## config.mk

```make
export PLATFORM = ihp-sg13g2
export DESIGN_NAME = note_player
export DESIGN_NICKNAME = d
export VERILOG_FILES = /design/src/rtl/note_player_pkg.sv /design/src/rtl/note_player_pitch_decoder.sv /design/src/rtl/note_player.sv
export SDC_FILE = /design/constraint.sdc
export NUM_CORES = 1
export LEC_CHECK = 0
export BUFFER_PORTS_ARGS = -buffer_cell sg13g2_buf_2
export CAP_MARGIN = 20
export CORE_UTILIZATION = 37
export CTS_CLUSTER_DIAMETER = 100
export DETAILED_ROUTE_END_ITERATION = 8
export MAX_ROUTING_LAYER = Metal4
export PLACE_DENSITY = 0.54
export SKIP_LAST_GASP = 1
export SYNTH_ARGS = -nofsm -noshare
export SYNTH_HDL_FRONTEND = slang
export SYNTH_SLANG_ARGS = --single-unit
```

## constraint.sdc

```tcl
create_clock -name i_clk -period 1.1 [get_ports i_clk]
set_input_delay 0.11 -clock i_clk [delete_from_list [all_inputs] [get_ports i_clk]]
set_output_delay 0.11 -clock i_clk [all_outputs]
set_load 0.01 [all_outputs]
```

## src/rtl/note_player_pkg.sv

```systemverilog
// Shared types and constants for the note player: FSM states, note payload
// and the octave-5 phase-increment table.
package note_player_pkg;

  localparam int unsigned PITCH_W    = 6;
  localparam int unsigned LEN_W      = 5;
  localparam int unsigned INSTR_W    = 4;
  localparam int unsigned OCT_W      = 3;
  localparam int unsigned SEMI_W     = 4;
  localparam int unsigned BASE_W     = 16;
  localparam int unsigned PITCH_REST = 0;
  localparam int unsigned SEMITONES  = 12;
  localparam int unsigned MAX_OCT    = 5;

  typedef enum logic [2:0] {
    ST_IDLE      = 3'd0,
    ST_REQUEST   = 3'd1,
    ST_WAIT_NOTE = 3'd2,
    ST_DECODE    = 3'd3,
    ST_PLAY      = 3'd4
  } state_e;

  typedef struct packed {
    logic [PITCH_W-1:0] pitch;
    logic [LEN_W-1:0]   len;
    logic [INSTR_W-1:0] instrument;
  } note_t;

  // Equal-tempered octave-5 increments, C = 0x8000
  function automatic logic [BASE_W-1:0] base_phase(input logic [SEMI_W-1:0] semi);
    case (semi)
      4'd0:    base_phase = 16'd32768;
      4'd1:    base_phase = 16'd34716;
      4'd2:    base_phase = 16'd36781;
      4'd3:    base_phase = 16'd38968;
      4'd4:    base_phase = 16'd41285;
      4'd5:    base_phase = 16'd43740;
      4'd6:    base_phase = 16'd46341;
      4'd7:    base_phase = 16'd49097;
      4'd8:    base_phase = 16'd52016;
      4'd9:    base_phase = 16'd55109;
      4'd10:   base_phase = 16'd58386;
      4'd11:   base_phase = 16'd61858;
      default: base_phase = '0;
    endcase
  endfunction

endpackage

```

## src/rtl/note_player_pitch_decoder.sv

```systemverilog
// Iterative pitch-to-phase converter: repeated subtract-12 yields semitone and
// octave, then the octave-5 table entry is shifted down by the octave deficit.
module pitch_decoder
  import note_player_pkg::*;
#(
  parameter int unsigned PHASE_W = 16
) (
  input  logic               i_clk,
  input  logic               i_rst,
  input  logic               i_start,
  input  logic               i_abort,
  input  logic [PITCH_W-1:0] i_pitch,
  output logic               o_done_c,
  output logic [PHASE_W-1:0] o_phase_inc_c
);

  logic [PITCH_W-1:0] r_q, r_d;
  logic [OCT_W-1:0]   oct_q, oct_d;
  logic               busy_q, busy_d;
  logic               rest_q, rest_d;

  always_ff @(posedge i_clk) begin
    if (i_rst) begin
      r_q    <= '0;
      oct_q  <= '0;
      busy_q <= 1'b0;
      rest_q <= 1'b0;
    end else begin
      r_q    <= r_d;
      oct_q  <= oct_d;
      busy_q <= busy_d;
      rest_q <= rest_d;
    end
  end

  always_comb begin
    r_d    = r_q;
    oct_d  = oct_q;
    busy_d = busy_q;
    rest_d = rest_q;
    if (i_abort) begin
      busy_d = 1'b0;
    end else if (i_start) begin
      rest_d = (i_pitch == PITCH_W'(PITCH_REST));
      r_d    = rest_d ? '0 : i_pitch - PITCH_W'(1);
      oct_d  = '0;
      busy_d = 1'b1;
    end else if (busy_q) begin
      if (r_q >= PITCH_W'(SEMITONES)) begin
        r_d   = r_q - PITCH_W'(SEMITONES);
        oct_d = oct_q + OCT_W'(1);
      end else begin
        busy_d = 1'b0;
      end
    end
  end

  assign o_done_c      = busy_q && (r_q < PITCH_W'(SEMITONES));
  assign o_phase_inc_c = rest_q ? '0
                       : PHASE_W'(base_phase(r_q[SEMI_W-1:0])) >> (OCT_W'(MAX_OCT) - oct_q);

endmodule

```

## src/rtl/note_player.sv

```systemverilog
// Note-interface consumer: requests notes from the sequencer, decodes pitch
// to a phase increment and holds gate/frequency/instrument for len+1 ticks.
module note_player
  import note_player_pkg::*;
#(
  parameter int unsigned PHASE_W        = 16,
  parameter int unsigned TIMEOUT_CYCLES = 16,
  parameter int unsigned ARTIC          = 1
) (
  input  logic               i_clk,
  input  logic               i_rst,
  input  logic               i_enable,
  input  logic               i_tick,
  output logic               o_note_stb,
  input  logic               i_note_valid,
  input  logic [PITCH_W-1:0] i_note_pitch,
  input  logic [LEN_W-1:0]   i_note_len,
  input  logic [INSTR_W-1:0] i_note_instrument,
  output logic               o_gate,
  output logic [PHASE_W-1:0] o_phase_inc,
  output logic [INSTR_W-1:0] o_instrument,
  output logic               o_note_start,
  output logic               o_timeout
);

  localparam int unsigned TO_W = (TIMEOUT_CYCLES > 1) ? $clog2(TIMEOUT_CYCLES) : 1;

  state_e             state_q, state_d;
  logic [TO_W-1:0]    to_cnt_q, to_cnt_d;
  logic [LEN_W-1:0]   tick_cnt_q, tick_cnt_d;
  note_t              note_q, note_d;
  logic               stb_q, stb_d;
  logic               timeout_q, timeout_d;
  logic               note_start_q, note_start_d;
  logic               gate_q, gate_d;
  logic [PHASE_W-1:0] phase_q, phase_d;
  logic [INSTR_W-1:0] instr_q, instr_d;

  logic               dec_start;
  logic               dec_done_c;
  logic [PHASE_W-1:0] dec_phase_c;

  assign dec_start = i_enable && (state_q == ST_WAIT_NOTE) && i_note_valid;

  pitch_decoder #(.PHASE_W(PHASE_W)) u_pitch_decoder (
    .i_clk         (i_clk),
    .i_rst         (i_rst),
    .i_start       (dec_start),
    .i_abort       (!i_enable),
    .i_pitch       (i_note_pitch),
    .o_done_c      (dec_done_c),
    .o_phase_inc_c (dec_phase_c)
  );

  always_ff @(posedge i_clk) begin
    if (i_rst) state_q <= ST_IDLE;
    else       state_q <= state_d;
  end

  // Next state; dropping enable overrides every other event
  always_comb begin
    state_d = state_q;
    if (!i_enable) begin
      state_d = ST_IDLE;
    end else begin
      case (state_q)
        ST_IDLE:      state_d = ST_REQUEST;
        ST_REQUEST:   state_d = ST_WAIT_NOTE;
        ST_WAIT_NOTE: if (i_note_valid)            state_d = ST_DECODE;
                      else if (to_cnt_q == '0)     state_d = ST_REQUEST;
        ST_DECODE:    if (dec_done_c)              state_d = ST_PLAY;
        ST_PLAY:      if (i_tick && tick_cnt_q == '0) state_d = ST_REQUEST;
        default:      state_d = ST_IDLE;
      endcase
    end
  end

  always_comb begin
    to_cnt_d     = to_cnt_q;
    tick_cnt_d   = tick_cnt_q;
    note_d       = note_q;
    stb_d        = 1'b0;
    timeout_d    = 1'b0;
    note_start_d = 1'b0;
    phase_d      = phase_q;
    instr_d      = instr_q;
    if (!i_enable) begin
      phase_d = '0;
    end else begin
      case (state_q)
        ST_REQUEST: begin
          stb_d    = 1'b1;
          to_cnt_d = TO_W'(TIMEOUT_CYCLES - 1);
        end
        ST_WAIT_NOTE: begin
          if (i_note_valid) begin
            note_d = '{pitch: i_note_pitch, len: i_note_len, instrument: i_note_instrument};
          end else if (to_cnt_q == '0) begin
            timeout_d = 1'b1;
          end else begin
            to_cnt_d = to_cnt_q - TO_W'(1);
          end
        end
        ST_DECODE: begin
          if (dec_done_c) begin
            phase_d      = dec_phase_c;
            instr_d      = note_q.instrument;
            tick_cnt_d   = note_q.len;
            note_start_d = 1'b1;
          end
        end
        ST_PLAY: begin
          if (i_tick && tick_cnt_q != '0) tick_cnt_d = tick_cnt_q - LEN_W'(1);
        end
        default: ;
      endcase
    end
    // Articulation: silence the last tick of multi-tick notes
    gate_d = (state_d == ST_PLAY) && (note_q.pitch != PITCH_W'(PITCH_REST))
          && !((ARTIC != 0) && (note_q.len != '0) && (tick_cnt_d == '0));
  end

  always_ff @(posedge i_clk) begin
    if (i_rst) begin
      to_cnt_q     <= '0;
      tick_cnt_q   <= '0;
      note_q       <= '0;
      stb_q        <= 1'b0;
      timeout_q    <= 1'b0;
      note_start_q <= 1'b0;
      gate_q       <= 1'b0;
      phase_q      <= '0;
      instr_q      <= '0;
    end else begin
      to_cnt_q     <= to_cnt_d;
      tick_cnt_q   <= tick_cnt_d;
      note_q       <= note_d;
      stb_q        <= stb_d;
      timeout_q    <= timeout_d;
      note_start_q <= note_start_d;
      gate_q       <= gate_d;
      phase_q      <= phase_d;
      instr_q      <= instr_d;
    end
  end

  assign o_note_stb   = stb_q;
  assign o_timeout    = timeout_q;
  assign o_note_start = note_start_q;
  assign o_gate       = gate_q;
  assign o_phase_inc  = phase_q;
  assign o_instrument = instr_q;

endmodule

```

## ihp-sg13g2_excerpts/config.mk

```make
# Excerpt of ihp-sg13g2/config.mk
# The design's config.mk overrides what is set with ?=.
export DONT_USE_CELLS += \
sg13g2_lgcp_1 \
sg13g2_sighold \
sg13g2_slgcp_1 \
sg13g2_dfrbp_2
export IO_PLACER_V ?= Metal2
export IO_PLACER_H ?= Metal3
export MIN_ROUTING_LAYER    ?= Metal2
export MAX_ROUTING_LAYER    ?= Metal5
```

## ihp-sg13g2_excerpts/tech.lef

```lef
# Excerpt of ihp-sg13g2/lef/sg13g2_tech.lef
LAYER Metal1
  TYPE ROUTING ;
  DIRECTION HORIZONTAL ;
  PITCH 0.42 ;
  WIDTH 0.16 ;
END Metal1
LAYER Metal2
  TYPE ROUTING ;
  DIRECTION VERTICAL ;
  PITCH 0.48 ;
  WIDTH 0.20 ;
END Metal2
LAYER Metal3
  TYPE ROUTING ;
  DIRECTION HORIZONTAL ;
  PITCH 0.42 ;
  WIDTH 0.20 ;
END Metal3
LAYER Metal4
  TYPE ROUTING ;
  DIRECTION VERTICAL ;
  PITCH 0.48 ;
  WIDTH 0.20 ;
END Metal4
LAYER Metal5
  TYPE ROUTING ;
  DIRECTION HORIZONTAL ;
  PITCH 0.42 ;
  WIDTH 0.20 ;
END Metal5
# Excerpt of ihp-sg13g2/lef/sg13g2_stdcell.lef
SITE CoreSite
  CLASS CORE ;
  SIZE 0.48 BY 3.78 ;
END CoreSite
```

## ihp-sg13g2_excerpts/setRC.tcl

```tcl
# Excerpt of ihp-sg13g2/setRC.tcl
# kohm/um and pF/um, for estimates until the routed wires are extracted.
set_layer_rc -layer Metal2 -resistance 2.53519E-03 -capacitance 1.69121E-04
set_layer_rc -layer Metal3 -resistance 1.54329E-03 -capacitance 1.82832E-04
set_layer_rc -layer Metal4 -resistance 6.31424E-04 -capacitance 1.66454E-04
set_layer_rc -layer Metal5 -resistance 6.84051E-04 -capacitance 8.57431E-05
set_wire_rc -signal -resistance 2.07259E-03 -capacitance 1.73072E-04
set_wire_rc -clock -resistance 2.48603E-03 -capacitance 1.44812E-04
```

## ihp-sg13g2_excerpts/cells.lib

```liberty
/* An excerpt, not the whole library; the values are those that the flow read. It holds, for a
   selection of cell families, the type with the most instances after synthesis of run 1. Some cells
   of the worst setup path after layout of run 1 are included. Delay tables are given for some arcs
   of that path, cut to the rows and columns near its slews and loads. Of an arc's conditions, only
   those that set its delay on the path are kept. The other tables are samples, cut to their first
   index points. Everything else is left out. */
/* ihp-sg13g2/lib/sg13g2_stdcell_typ_1p20V_25C.lib */
library (sg13g2_stdcell_typ_1p20V_25C) {
  delay_model : table_lookup;
  capacitive_load_unit (1,pf);
  leakage_power_unit : "1pW";
  time_unit : "1ns";
  voltage_unit : "1V";
  input_threshold_pct_fall : 50;
  input_threshold_pct_rise : 50;
  nom_temperature : 25;
  nom_voltage : 1.2;
  output_threshold_pct_fall : 50;
  output_threshold_pct_rise : 50;
  slew_lower_threshold_pct_fall : 20;
  slew_lower_threshold_pct_rise : 20;
  slew_upper_threshold_pct_fall : 80;
  slew_upper_threshold_pct_rise : 80;
  operating_conditions (sg13g2_stdcell_typ_1p20V_25C) {
    process : 1;
    temperature : 25;
    voltage : 1.2;
  }
  power_lut_template (POWER_7x7ds1) {
    variable_1 : input_transition_time;
    variable_2 : total_output_net_capacitance;
  }
  lu_table_template (TIMING_DELAY_7x7ds1) {
    variable_1 : input_net_transition;
    variable_2 : total_output_net_capacitance;
  }
  power_lut_template (passive_POWER_7x1ds1) {
    variable_1 : input_transition_time;
  }
  cell (sg13g2_a21oi_1) {
    area : 9.072;
    cell_leakage_power : 114.477;
    pin (Y) {
      direction : "output";
      function : "!((A1*A2)+B1)";
    }
    pin (A1) {
      direction : "input";
      capacitance : 0.00301392;
    }
    pin (A2) {
      direction : "input";
      capacitance : 0.00304949;
    }
    pin (B1) {
      direction : "input";
      capacitance : 0.00287829;
    }
  }
  cell (sg13g2_dfrbpq_1) {
    area : 48.9888;
    cell_leakage_power : 510.516;
    pin (Q) {
      direction : "output";
      function : "IQ";
    }
    pin (CLK) {
      direction : "input";
      capacitance : 0.00276968;
      internal_power () {
        rise_power (passive_POWER_7x1ds1) {
          index_1 ("0.0186, 0.0966");
          values ( \
            "0.0110468, 0.0106605" \
          );
        }
      }
    }
    pin (D) {
      direction : "input";
      capacitance : 0.00141962;
    }
    pin (RESET_B) {
      direction : "input";
      capacitance : 0.00508666;
    }
    ff (IQ,IQN) {
      clear : "RESET_B'";
      clocked_on : "CLK";
      next_state : "D";
    }
  }
  cell (sg13g2_dfrbpq_2) {
    area : 50.8032;
    pin (Q) {
      direction : "output";
      function : "IQ";
      timing () {
        related_pin : "CLK";
        timing_sense : non_unate;
        timing_type : rising_edge;
        cell_fall (TIMING_DELAY_7x7ds1) {
          index_1 ("0.0186, 0.0966");
          index_2 ("0.001, 0.0468, 0.078");
          values ( \
            "0.166796, 0.229169, 0.264228", \
            "0.204373, 0.266674, 0.301771" \
          );
        }
      }
    }
    pin (CLK) {
      direction : "input";
      capacitance : 0.00277906;
    }
    pin (D) {
      direction : "input";
      capacitance : 0.00142328;
    }
    pin (RESET_B) {
      direction : "input";
      capacitance : 0.00513072;
    }
    ff (IQ,IQN) {
      clear : "RESET_B'";
      clocked_on : "CLK";
      next_state : "D";
    }
  }
  cell (sg13g2_nand2_1) {
    area : 7.2576;
    cell_leakage_power : 81.2456;
    pin (Y) {
      direction : "output";
      function : "!(A*B)";
      internal_power () {
        related_pin : "B";
        rise_power (POWER_7x7ds1) {
          index_1 ("0.0186, 0.0966, 0.174");
          index_2 ("0.001, 0.0234, 0.039");
          values ( \
            "0.00191815, 0.00206323, 0.00203896", \
            "0.00176814, 0.00192937, 0.00193448", \
            "0.00188254, 0.00186873, 0.00190522" \
          );
        }
      }
    }
    pin (A) {
      direction : "input";
      capacitance : 0.00288593;
    }
    pin (B) {
      direction : "input";
      capacitance : 0.00297812;
    }
  }
  cell (sg13g2_nor3_2) {
    area : 16.3296;
    pin (Y) {
      direction : "output";
      function : "!(A+B+C)";
      timing () {
        related_pin : "C";
        timing_sense : negative_unate;
        timing_type : combinational;
        cell_rise (TIMING_DELAY_7x7ds1) {
          index_1 ("0.0186, 0.0966, 0.174");
          index_2 ("0.001, 0.0468");
          values ( \
            "0.0462979, 0.253526", \
            "0.0695274, 0.282839", \
            "0.0837911, 0.313448" \
          );
        }
      }
    }
    pin (A) {
      direction : "input";
      capacitance : 0.00575969;
    }
    pin (B) {
      direction : "input";
      capacitance : 0.0057518;
    }
    pin (C) {
      direction : "input";
      capacitance : 0.00557185;
    }
  }
  cell (sg13g2_o21ai_1) {
    area : 9.072;
    pin (Y) {
      direction : "output";
      function : "!((A1+A2)*B1)";
      timing () {
        related_pin : "A1";
        timing_sense : negative_unate;
        timing_type : combinational;
        cell_rise (TIMING_DELAY_7x7ds1) {
          index_1 ("0.0186, 0.0966");
          index_2 ("0.001, 0.0234");
          values ( \
            "0.0668415, 0.223627", \
            "0.0953483, 0.256032" \
          );
        }
      }
    }
    pin (A1) {
      direction : "input";
      capacitance : 0.00337155;
    }
    pin (A2) {
      direction : "input";
      capacitance : 0.0033406;
    }
    pin (B1) {
      direction : "input";
      capacitance : 0.00320963;
    }
  }
  cell (sg13g2_xnor2_1) {
    area : 14.5152;
    pin (Y) {
      direction : "output";
      function : "!(A^B)";
      timing () {
        related_pin : "A";
        timing_sense : positive_unate;
        timing_type : combinational;
        when : "B";
        cell_fall (TIMING_DELAY_7x7ds1) {
          index_1 ("0.0186, 0.0966");
          index_2 ("0.001, 0.0234, 0.039");
          values ( \
            "0.071193, 0.16795, 0.232227", \
            "0.106734, 0.203694, 0.26812" \
          );
        }
      }
    }
    pin (A) {
      direction : "input";
      capacitance : 0.00562179;
    }
    pin (B) {
      direction : "input";
      capacitance : 0.00508831;
    }
  }
}
```

# ---- Yosys cells after proc, flatten, opt, wreduce, memory -nomap -nowiden
# Memory sizes are Yosys's and may differ from the RTL's. A register that Yosys moved wholly into a read port is not among the register bits.
# Index checks and enable logic that the tools add are counted.
dict set report totals {
  register_bits 62
  romBits 256
  out_inout_bits 24
  elab_cells 94
  n_memories 1
}
dict set report op_classes {
  addsub 6
  n_lt_le_gt_ge 2
  n_eq_ne 7
  n_shift 1
  mux 29
  bitwise 3
  n_reduce_logical 29
}
# name words width rd rd_clocked_by_memory_dff write_ports line_no
set memory_table {}
lappend memory_table {{(no name shown)} 16 16 1 1 0 note_player_pkg.sv:31} ;# case (semi)
# operator n
set op_table {}
lappend op_table {{3-bit two-way mux} 8}
lappend op_table {{6-bit two-way mux} 4}
lappend op_table {{16-bit two-way mux} 1}
lappend op_table {{4-bit two-way mux} 4}
lappend op_table {{16-bit by 3-bit >> shifter with 16-bit output} 1}
lappend op_table {{5-bit two-way mux} 3}
lappend op_table {{3-bit one-hot mux with 5 select lines} 1}
lappend op_table {{5-bit zero test} 2}
lappend op_table {{5-bit one-hot mux with 2 select lines} 1}
lappend op_table {{5-bit nonzero test} 2}
lappend op_table {{3-bit AND reduction} 3}
lappend op_table {{1-bit logical AND} 8}
lappend op_table {{4-bit one-hot mux with 2 select lines} 1}
lappend op_table {{3-bit by 2-bit == test with 1-bit output (second input constant)} 2}
lappend op_table {{3-bit == test (second input constant)} 2}
lappend op_table {{6-bit by 4-bit >= comparator with 1-bit output (second input constant)} 1}
lappend op_table {{6-bit zero test} 1}
lappend op_table {{6-bit by 4-bit < comparator with 1-bit output (second input constant)} 1}
lappend op_table {{1-bit two-way mux} 6}
lappend op_table {{2-bit nonzero test} 3}
lappend op_table {{6-bit nonzero test} 1}
lappend op_table {{6-bit by 1-bit subtractor with 6-bit output (second input constant)} 1}
lappend op_table {{6-bit by 4-bit subtractor with 6-bit output (second input constant)} 1}
lappend op_table {{5-bit by 1-bit subtractor with 5-bit output (second input constant)} 1}
lappend op_table {{14 further kinds} 18}

# ---- Depth between registers and ports, before layout
# Gate-level depths: netlist of run 1.
dict set report depth {
  word_depth 9
  mapped_depth 9
  ltp_nobuf 6
}

# ---- Cells and area by module
# A second synthesis of run 1 with hierarchy kept.
dict set report unflattened {
  hier_cells 554
  hier_area_um2 8298.8
}
# module n_inst cells_per_inst area_per_inst_um2 seq_area_each_um2
set modules_own_cells {}
lappend modules_own_cells {note_player 1 279 4485.2 2498.4}
lappend modules_own_cells {pitch_decoder 1 275 3813.6 1322.7}

# ---- Worst setup path before layout of run 1
# No wires, ideal clock.
dict set report synth_path {
  kind {flip-flop to flip-flop}
  startpoint {register state_q[2]}
  endpoint {register with a tool-made name}
  setup_ns 0.116
  arrival_ns 1.147
  required_time_ns 0.984
  path_slack_ns -0.163
  stages_incl_launch_ff 10
  path_buffers 3
  synth_period_minus_slack_ns 1.263
  cell_sequence {dfrbpq_1 -> buf_8 -> nand2b_2 -> nor3_2 -> buf_8 -> mux2_2 -> buf_8 -> a21oi_2 -> and3_1 -> or3_1}
}
# element line_no
set synth_rtl {}
lappend synth_rtl {{from (decl)} note_player.sv:28} ;# state_e state_q, state_d;
lappend synth_rtl {{from (signal assigned)} note_player.sv:57} ;# else state_q <= state_d;

# ---- Use of the excerpt's cells after synthesis of run 1
# cell_type n area_um2
set synth_cell_usage {}
lappend synth_cell_usage {dfrbpq_1 78 3821.1}
lappend synth_cell_usage {nand2_1 65 471.7}
lappend synth_cell_usage {a21oi_1 49 444.5}
lappend synth_cell_usage {o21ai_1 25 226.8}
lappend synth_cell_usage {xnor2_1 4 58.1}
lappend synth_cell_usage {nor3_2 2 32.7}
lappend synth_cell_usage {{types not in the excerpt (34)} 292 3183.4}
lappend synth_cell_usage {total 515 8238.3}

# ---- Cell delays on the worst setup path of the routed design of run 1
# Extracted parasitics: loads include the wires, and delays are computed at the effective capacitance, not at the whole load.
dict set report layout_path_start {
  kind {flip-flop to flip-flop}
  launch_clock_arrival_ns 0.2926
}
# cell_type pins edges wire_delay_in_ns input_transition_ns fanout output_load_pF arc_delay_ns
set layout_arcs {}
lappend layout_arcs {dfrbpq_2 CLK->Q rise->fall 0.0000 0.0282 4 0.0162 0.1920}
lappend layout_arcs {nand2b_2 A_N->Y fall->fall 0.0001 0.0376 2 0.0145 0.1242}
lappend layout_arcs {nor3_2 C->Y fall->rise 0.0001 0.0572 4 0.0274 0.1785}
lappend layout_arcs {nand3_1 A->Y rise->fall 0.0007 0.2015 2 0.0088 0.1500}
lappend layout_arcs {and2_2 B->X fall->fall 0.0000 0.1193 8 0.0502 0.1918}
lappend layout_arcs {buf_2 A->X fall->fall 0.0013 0.0888 2 0.0133 0.1104}
lappend layout_arcs {xnor2_1 A->Y fall->fall 0.0002 0.0343 1 0.0060 0.0998}
lappend layout_arcs {o21ai_1 A1->Y fall->rise 0.0001 0.0550 1 0.0038 0.0996}
dict set report layout_capture {
  arrival_ns 1.4416
  required_time_ns 1.2628
  path_slack_ns -0.1787
}

==> run summary, run 1 <==
status: complete, but fails checks
failing checks: max-fanout violations, negative setup slack
max-fanout violation count: 1
Leak: 709 nW
antenna violation net count after detailed routing: 0
GR Util All Layers: 9.80%
CTS Sinks: 78
gpl congestion: 0.552
final setup margin: -179 ps
DIE HEIGHT: 184 um
CP Launch Type: flop
Die X: 184 um
final slew viol count: 0
syn avg cell area: 16.0 um2
CP endpoint kind: flop
synthesized flop and latch total: 78
final hold violations: 0
Nets: 818
CTS root buf: buf_8
worst clock skew: 7.41 ps
antenna violations before repair: 0
setup TNS: -5080 ps
area delta synth->final: 42.2%
CTS tree: done
DR pass1 iterations: 4
dpl ws: -213 ps
worst hold path type: in2reg
CP required: 1260 ps
routed vias: 4382
Pwr Total: 7.47 mW
endpoints failing setup: 50
Crit Path Category: reg2reg
share of layout cells above drive strength 1: 22.3%
VDD IR max: 7.79 mV
placed cell area: 9890 um2
Max transition margin: 87.0%
clock-pin transition on the worst setup and hold timing paths: 30 ps
latest clock arrival within the worst-skew pair: 290 ps
filler instances: 1256
drt via density: 5.40
1st-iter DRT viols: 207
largest net degree at the start of global routing: 17
vias in the first global route: 4615
crit path DAT: 1440 ps
Inserted Clock Buffers: 17
worst slew pin tran: 326 ps
Die Area: 33900 um2
pwr dens: 638 nW/um2
Initial Utilization: 37.6%
Rows: 39
crit-path max FO: 8
reg2reg setup slack: -180 ps
cell area after layout: 11700 um2
Cell Area, Synth: 8240 um2
residual DRC count: 0
wire per inst: 21.5 um
library cells used by synthesis: 40
Synth Flop Type: dfrbpq_1
deepest clock path buffer count: 2
register area: 3830 um2
fin crit share: 116%
Tmin final: 1280 ps
I/O pins: 44
H-tree depth: 4
Cells after Synth: 515
dpl hpwl: 13400 um
multi-input logic area: 4150 um2
GR Overflow Total: 0
register area share after synthesis: 46.4%
port bufs: 43
RSZ-0062 raised after global routing: true
Core Area: 21900 um2
Routed WL: 17400 um
Max Fclk: 0.782 GHz
first-pass GRT wire length: 28100 um
Max-cap violations: 0
synth warn: 1
n_taps: 0
Antenna diodes: 0
synthesized netlist by cell type, types with 10 or more instances:
cell type / n / area [um2]
a21oi_1: 49 / 445
a22oi_1: 23 / 250
buf_1: 19 / 138
buf_2: 11 / 99.8
dfrbpq_1: 78 / 3820
inv_1: 11 / 59.9
mux2_1: 36 / 653
nand2_1: 65 / 472
nand2b_1: 11 / 99.8
nand3_1: 25 / 227
nor2_1: 40 / 290
nor3_1: 16 / 145
nor4_1: 13 / 142
o21ai_1: 25 / 227
or2_1: 10 / 90.7
metal layers:
metal   track usage, %  wire length [um]  vias to the layer above
Metal1               -                 -                     2364
Metal2            17.6              9540                     1950
Metal3            11.4              7560                       68
Metal4               0               293                        0
Metal5               -                 0                        -
stage by stage:
step / util (%) / instances / hold slack (ps)
after floorplan: - / 592 / 176
after global placement: 45.1 / 736 / 282
after detailed placement: 45.1 / 736 / 287
after CTS: 51.8 / 803 / 6.72
after global routing: 53.4 / 811 / 3.20
final: 53.4 / 811 / 21.1
repair_timing:
item,CTS,global route
pin swaps,31,44
endpoints found under the setup margin,69,74
hold endpoints to repair,9,0
hold buffers,9,0
resized for setup,49,58
setup buffers,28,18
worst paths after layout:
kind / from / end / depth (start not counted)
max reg2reg: state_q[2] / flop / 7
min: i_rst / u_pitch_decoder.r_q[1] / 2
max: state_q[2] / flop / 7
min reg2reg: note_q[13] / note_q[13] / 2
cells by family after synthesis:
kind of cell | count (synthesis) | synth area share (%)
flops | 78 | 46.4
simple gates | 238 | 26.0
compound gates | 102 | 12.0
mux | 37 | 8.17
other cells | 1 | 0.0881
xor+xnor | 6 | 1.06
buf+inv | 53 | 6.28
worst max-delay path, cell delays in order (launching register included):
cell      delay (ps)
dfrbpq_2         190
nand2b_2         120
nor3_2           180
nand3_1          150
and2_2           190
buf_2            110
xnor2_1          100
o21ai_1          100
cell type report:
| class | instances | area share, % |
|---|---|---|
| flip-flops and latches | 78 | 32.7 |
| clock buffers | 30 | 7.20 |
| inverters | 11 | 0.511 |
| multi-input cells | 383 | 35.4 |
| repair buffers | 229 | 19.2 |
| tie cells | 78 | 4.83 |
| clock inverters | 2 | 0.0929 |
layout by cell type (no fill, tap or decap), types with 3 or more instances in the layout:
cell and instances:
buf_16 18, buf_4 6, dfrbpq_2 5, nor4_1 10, o21ai_1 25, buf_8 18
and3_1 5, nand3b_1 3, nor3_1 14, mux2_1 36, nand4_1 5, dfrbpq_1 73
nor2b_2 3, nand2_1 46, a21oi_2 20, nor2b_1 7, buf_2 63, and4_1 3
nand2b_1 10, nand2_2 22, inv_1 13, nor2_1 33, nor3_2 4, a22oi_1 23
or3_1 6, a221oi_1 3, buf_1 145, or2_1 10, nand3_1 25, dlygate4sd3_1 9
xnor2_1 4, and2_1 9, a21oi_1 30, nor2_2 12, nor4_2 4, tiehi 78
report_power, final:
group / switching, mW / internal [mW] / total, mW
clock network: 0.960 / 2.31 / 3.27
logic: 0.185 / 0.137 / 0.322
registers: 0.0124 / 3.87 / 3.88
total: 1.16 / 6.32 / 7.47
(Power assumes the default switching activity.)
==> run 2: changes to the inputs <==
--- a/config.mk
+++ b/config.mk
@@ -5,13 +5,13 @@
 export SDC_FILE = /design/constraint.sdc
 export NUM_CORES = 1
 export LEC_CHECK = 0
-export BUFFER_PORTS_ARGS = -buffer_cell sg13g2_buf_2
 export CAP_MARGIN = 20
-export CORE_UTILIZATION = 37
+export CORE_UTILIZATION = 55
 export CTS_CLUSTER_DIAMETER = 100
 export DETAILED_ROUTE_END_ITERATION = 8
+export DONT_BUFFER_PORTS = 1
 export MAX_ROUTING_LAYER = Metal4
-export PLACE_DENSITY = 0.54
+export PLACE_DENSITY = 0.73
 export SKIP_LAST_GASP = 1
 export SYNTH_ARGS = -nofsm -noshare
 export SYNTH_HDL_FRONTEND = slang
==> run 2 against run 1 <==
  * The flow still finishes with violations (max-fanout violations, negative setup slack)
  * Core utilization increased by 19 points
  * Clock skew decreased by 2.8 ps
  * Design area decreased by 8.3%
  * Clock power decreased by 44%
  * Total power decreased by 20%
  * Combinational power decreased by 15%
  * Non-clock buffer count decreased by 78
  * Via count decreased by 2.3%
  * Register-to-register slack got worse by 70 ps
  * Highest routed layer unchanged
==> run summary, run 2 (synthesis gave the netlist of run 1 again) <==
CTS root buf: buf_4 (was buf_8)
residual DRC count: 0 (unchanged)
DIE HEIGHT: 157 um (was 184 um)
gpl congestion: 0.600 (was 0.552)
Non-Filler Instances: 720 (was 811)
area delta synth->final: 30.5% (was 42.2%)
crit path DAT: 1560 ps (was 1440 ps)
failing checks: max-fanout violations, negative setup slack (unchanged)
deepest clock path buffer count: 2 (unchanged)
largest net degree at the start of global routing: 49 (was 17)
I/O pins: 44 (unchanged)
endpoints failing setup: 42 (was 50)
share of layout cells above drive strength 1: 18.1% (was 22.3%)
reg2reg setup slack: -250 ps (was -180 ps)
dpl hpwl: 11600 um (was 13400 um)
first-pass GRT wire length: 25200 um (was 28100 um)
wire per inst: 22.9 um (was 21.5 um)
commonest cells after routing, fill and taps aside: buf_1, tiehi, dfrbpq_1 (unchanged)
register area: 3830 um2 (unchanged)
Die Area: 24800 um2 (was 33900 um2)
Max-cap violations: 0 (unchanged)
CTS Sinks: 78 (unchanged)
drt via density: 5.94 (was 5.40)
Max Fclk: 0.742 GHz (was 0.782 GHz)
cell area after layout: 10700 um2 (was 11700 um2)
CP Launch Type: flop (unchanged)
clock-pin transition on the worst setup and hold timing paths: 30 ps (about the same)
worst clock skew: 4.59 ps (was 7.41 ps)
worst reg2reg path depth: 8 (was 7)
Crit Path Category: reg2reg (unchanged)
1st-iter DRT viols: 314 (was 207)
final slew viol count: 0 (unchanged)
RSZ-0062 raised after global routing: true (unchanged)
n_taps: 0 (unchanged)
H-tree depth: 4 (unchanged)
Initial Utilization: 55.9% (was 37.6%)
Die X: 157 um (was 184 um)
Routed WL: 16500 um (was 17400 um)
DR pass1 iterations: 4 (unchanged)
vias in the first global route: 4179 (was 4615)
crit-path max FO: 8 (unchanged)
pwr dens: 557 nW/um2 (was 638 nW/um2)
Worst Setup SP: state_q[1] (was state_q[2])
GR Overflow Total: 0 (unchanged)
Core Area: 14700 um2 (was 21900 um2)
final hold violations: 0 (unchanged)
antenna violations before repair: 0 (unchanged)
Rows: 32 (was 39)
antenna violation net count after detailed routing: 0 (unchanged)
multi-input logic area: 4090 um2 (was 4150 um2)
final setup margin: -248 ps (was -179 ps)
CP required: 1310 ps (was 1260 ps)
most common cell after layout, fill and taps aside: buf_1 (unchanged)
worst hold path type: in2reg (unchanged)
fin crit share: 123% (was 116%)
Placed Cells: 658 (was 736)
placed cell area: 9260 um2 (was 9890 um2)
Leak: 326 nW (was 709 nW)
max-fanout violation count: 2 (was 1)
port bufs: 0 (was 43)
reg2reg start: state_q[1] (was state_q[2])
worst slew pin tran: 265 ps (was 326 ps)
status: complete, but fails checks (unchanged)
GR Util All Layers: 12.2% (was 9.80%)
Max transition margin: 89.4% (was 87.0%)
Inserted Clock Buffers: 17 (unchanged)
CTS tree: done (unchanged)
Tmin final: 1350 ps (was 1280 ps)
routed vias: 4280 (was 4382)
dpl ws: -201 ps (was -213 ps)
CP endpoint kind: flop (unchanged)
Antenna diodes: 0 (unchanged)
latest clock arrival within the worst-skew pair: 340 ps (was 290 ps)
filler instances: 642 (was 1256)
Nets: 740 (was 818)
VDD IR max: 9.11 mV (was 7.79 mV)
-- run 2: worst max-delay path: stages (launching register included) --
cell and delay, ps:
dfrbpq_2 190, nor2b_2 120, nand4_1 190, buf_4 160, or2_1 160, a21oi_2 150
buf_1 110, nand3_1 80, nand3_1 60
-- run 2: where the power goes --
part	internal, mW	switching (mW)
clock	1.10	0.737
sequential	3.86	0.0111
combinational	0.117	0.156
-- run 2: worst min path at each step --
stage | from | to | slack, ps | depth (start not counted)
after floorplan | i_rst | u_pitch_decoder.r_q[0] | 180 | 1
final | i_rst | o_note_stb | 3 | 3
after CTS | i_rst | u_pitch_decoder.r_q[1] | -170 | 1
after global routing | i_rst | o_note_stb | 3 | 3
after global placement | i_rst | note_q[12] | 180 | 1
after detailed placement | i_rst | u_pitch_decoder.r_q[4] | 180 | 1
-- run 2: what timing repair did --
item                                    CTS  global route
endpoints found under the setup margin   57            70
pin swaps                                27            37
hold endpoints to repair                 55            52
setup buffers                            15            19
hold buffers                              3            16
resized for setup                        43            57
-- run 2: layout make-up --
| cell class | instances | share of cell area [%] |
|---|---|---|
| Clock buffer | 17 | 3.65 |
| Clock inverter | 2 | 0.101 |
| Inverter | 11 | 0.557 |
| Multi-Input combinational cell | 383 | 38.0 |
| Sequential cell | 78 | 35.6 |
| Tie cell | 78 | 5.27 |
| Timing Repair Buffer | 151 | 16.8 |
-- run 2: stage by stage --
step | utilization (%) | power [mW] | TNS, ps | hold slack, ps
after floorplan | - | 4.07 | -834 | 176
after global placement | 62.8 | 4.08 | -3600 | 180
after detailed placement | 62.8 | 4.08 | -5530 | 185
after CTS | 68.1 | 5.94 | -3770 | -169
after global routing | 72.9 | 6.16 | -8700 | 3.29
final | 72.9 | 5.99 | -4940 | 2.77
-- run 2: routing by layer --
layer / routed length [um] / vias up / GRT usage [%]
Metal1: - / 2192 / -
Metal4: 703 / 0 / 0.166
Metal3: 6770 / 158 / 13.3
Metal5: 0 / - / -
Metal2: 9000 / 1930 / 22.8
==> run 3: changes to the inputs <==
--- a/config.mk
+++ b/config.mk
@@ -11,8 +11,9 @@
 export DETAILED_ROUTE_END_ITERATION = 8
 export DONT_BUFFER_PORTS = 1
 export MAX_ROUTING_LAYER = Metal4
-export PLACE_DENSITY = 0.73
+export PLACE_DENSITY = 0.7
 export SKIP_LAST_GASP = 1
 export SYNTH_ARGS = -nofsm -noshare
 export SYNTH_HDL_FRONTEND = slang
+export SYNTH_HIERARCHICAL = 1
 export SYNTH_SLANG_ARGS = --single-unit
==> constraint.sdc (replaced) <==
create_clock -name i_clk -period 1.7 [get_ports i_clk]
set_input_delay 0.17 -clock i_clk [delete_from_list [all_inputs] [get_ports i_clk]]
set_output_delay 0.17 -clock i_clk [all_outputs]
set_load 0.01 [all_outputs]
==> run 3 against run 2 <==
  * The flow finishes with violations (max-fanout violations)
  * Worst hold slack lost 2.2 ps
  * Sequential share of layout area grew 2.8 points
  * First-iteration DRC count shrank 20%
  * Clock power shrank 35%
  * Synthesized cell count grew 7.6%
  * Critical path type unchanged
  * Largest cell class unchanged
  * Highest routed layer unchanged
==> run summary, run 3 <==
max-fanout violation count: 1 (was 2)
DR pass1 iterations: 4 (unchanged)
largest net degree at the start of global routing: 30 (was 49)
latest clock arrival within the worst-skew pair: 330 ps (was 340 ps)
synth warn: 4 (was 1)
share of layout cells above drive strength 1: 7.14% (was 18.1%)
DIE HEIGHT: 158 um (was 157 um)
syn avg cell area: 15.0 um2 (was 16.0 um2)
status: complete, but fails checks (unchanged)
most common cell after layout, fill and taps aside: nand2_1 (was buf_1)
critical-path cell list: nand2_1, and3_2, buf_2, nand3b_1, or2_1, and2_1, a221oi_1, and4_1, a221oi_1 (was nor2b_2, nand4_1, buf_4, or2_1, a21oi_2, buf_1, nand3_1, nand3_1)
routed vias: 4249 (was 4280)
Core Area: 14800 um2 (was 14700 um2)
gpl congestion: 0.616 (was 0.600)
Max transition margin: 88.4% (was 89.4%)
Max-cap violations: 0 (unchanged)
CTS Sinks: 78 (unchanged)
dpl hpwl: 10800 um (was 11600 um)
Cells after Synth: 554 (was 515)
dpl ws: 15.3 ps (was -201 ps)
cell area after layout: 9950 um2 (was 10700 um2)
synthesized flop and latch total: 78 (unchanged)
H-tree depth: 4 (unchanged)
Leak: 351 nW (was 326 nW)
Metal3 Use GR: 13.1% (was 13.3%)
final slew viol count: 0 (unchanged)
Metal2 Wirelength: 8590 um (was 9000 um)
pwr dens: 384 nW/um2 (was 557 nW/um2)
commonest cells after routing, fill and taps aside: nand2_1, a21oi_1, dfrbpq_1, tiehi, buf_1 (was buf_1, tiehi, dfrbpq_1)
Metal4 GRT Util: 0.0552% (was 0.166%)
1st-iter DRT viols: 251 (was 314)
clock-pin transition on the worst setup and hold timing paths: 30 ps (about the same)
failing checks: max-fanout violations (was max-fanout violations, negative setup slack)
Inserted Clock Buffers: 17 (unchanged)
wire per inst: 22.6 um (was 22.9 um)
crit path DAT: 1790 ps (was 1560 ps)
CTS root buf: buf_4 (unchanged)
CTS tree: done (unchanged)
Nets: 720 (was 740)
Rows: 32 (unchanged)
port bufs: 0 (unchanged)
crit-path max FO: 5 (was 8)
GR Util All Layers: 12.0% (was 12.2%)
worst hold path type: in2reg (unchanged)
Metal2 usage: 22.7% (was 22.8%)
worst slew pin tran: 291 ps (was 265 ps)
register area share after synthesis: 46.0% (was 46.4%)
crit path max-delay cell type: dfrbpq_1 (was dfrbpq_2)
Antenna diodes: 0 (unchanged)
final hold violations: 0 (unchanged)
Initial Utilization: 56.1% (was 55.9%)
Routed WL: 15800 um (was 16500 um)
residual DRC count: 0 (unchanged)
n_taps: 0 (unchanged)
CP required: 1900 ps (was 1310 ps)
CP endpoint kind: flop (unchanged)
most common cell in the synthesized netlist: nand2_1 (was dfrbpq_1)
dominant cell type by area after synthesis: dfrbpq_1 (unchanged)
worst clock skew: 3.45 ps (was 4.59 ps)
Cell Area, Synth: 8300 um2 (was 8240 um2)
GR Overflow Total: 0 (unchanged)
deepest clock path buffer count: 2 (unchanged)
Die Area: 24900 um2 (was 24800 um2)
Synth Flop Type: dfrbpq_1 (unchanged)
cell repeated most along the worst path: a221oi_1 (was nand3_1)
vias in the first global route: 4183 (was 4179)
routed wl Metal4: 551 um (was 703 um)
drt via density: 6.07 (was 5.94)
endpoints failing setup: 0 (was 42)
reg2reg setup slack: 100 ps (was -250 ps)
first-pass GRT wire length: 25200 um (about the same)
Die X: 158 um (was 157 um)
antenna violations before repair: 0 (unchanged)
Metal3 WL post-DR: 6700 um (was 6770 um)
antenna violation net count after detailed routing: 0 (unchanged)
commonest cells in the netlist: nand2_1, a21oi_1, dfrbpq_1, nor2_1, nor3_1 (was dfrbpq_1, nand2_1, a21oi_1, nor2_1, mux2_1)
post-synth top area share: 46.0% (was 46.4%)
library cells used by synthesis: 39 (was 40)
Pwr Total: 3.82 mW (was 5.99 mW)
VDD IR max: 7.51 mV (was 9.11 mV)
area delta synth->final: 19.9% (was 30.5%)
placed cell area: 8840 um2 (was 9260 um2)
Max Fclk: 0.627 GHz (was 0.742 GHz)
Crit Path Category: reg2reg (unchanged)
Tmin final: 1600 ps (was 1350 ps)
I/O pins: 44 (unchanged)
Synth area leaders: dfrbpq_1, nand2_1, a21oi_1 (was dfrbpq_1, mux2_1, nand2_1)
CP Launch Type: flop (unchanged)
filler instances: 742 (was 642)
grt peak-use layer: Metal2 (unchanged)
fin crit share: 93.9% (was 123%)
slowest cell delay on critical path: 210 ps (was 190 ps)
final setup margin: 104 ps (was -248 ps)
[run 3: cell families after synthesis]
kind of cell | Yosys count | share of synthesized area, %
XOR/XNOR | 7 | 1.22
AO/OA/AOI/OAI | 128 | 15.2
multiplexers | 16 | 4.22
other | 2 | 0.175
flip-flops | 78 | 46.0
AND/OR/NAND/NOR | 275 | 28.2
buffers and inverters | 48 | 4.88
[run 3: path summary, 6_finish.rpt]
kind / cells after the start / from / endpoint
setup reg to reg: 9 / u_pitch_decoder/r_q[2] / o_gate
hold reg to reg: 2 / note_q[3] / o_instrument[3]
setup / recovery: 9 / u_pitch_decoder/r_q[2] / o_gate
hold / removal: 2 / i_rst / flop
[run 3: area by class of cell]
cell class                 count  area [um2]  area share (%)
clock buffer                  17         392            3.94
clock inverter                 2        10.9           0.109
multi-input combinational    426        4110            41.3
tie                           78         566            5.69
timing repair buffer          87         980            9.85
sequential                    78        3820            38.4
inverter                      12        67.1           0.675
[run 3: critical path, delay by kind of cell, from the launching register on]
family / cells / cell delay [ps]
and+or+nand+nor: 6 / 890
AOI/OAI and AO/OA: 2 / 270
DFF: 1 / 210
buffers and inverters: 1 / 100
[run 3: what timing repair did]
item	CTS	global route
endpoints found under the hold margin	50	0
hold buffers	34	0
resized for setup	0	16
endpoints found under the setup margin	0	22
setup buffers	0	6
[run 3: metal layers]
| metal | up-vias | part of all wire, % |
|---|---|---|
| Metal3 | 122 | 42 |
| Metal4 | 0 | 3.5 |
| Metal5 | - | 0 |
| Metal2 | 1929 | 54 |
| Metal1 | 2198 | - |
[run 3: through the flow]
| step | instances | TNS [ps] | hold slack, ps | util (%) |
|---|---|---|---|---|
| after floorplan | 630 | -33.6 | 252 | - |
| after global placement | 636 | 0 | 247 | 59.7 |
| after detailed placement | 636 | 0 | 248 | 59.7 |
| after CTS | 689 | 0 | 1.28 | 66.2 |
| after global routing | 700 | -28.8 | 0.948 | 67.2 |
| final | 700 | 0 | 0.553 | 67.2 |
[run 3: report_power, final]
part	switching, mW	total [mW]	internal (mW)
sequential	0.00662	2.50	2.49
clock	0.490	1.20	0.712
combinational	0.0714	0.118	0.0468
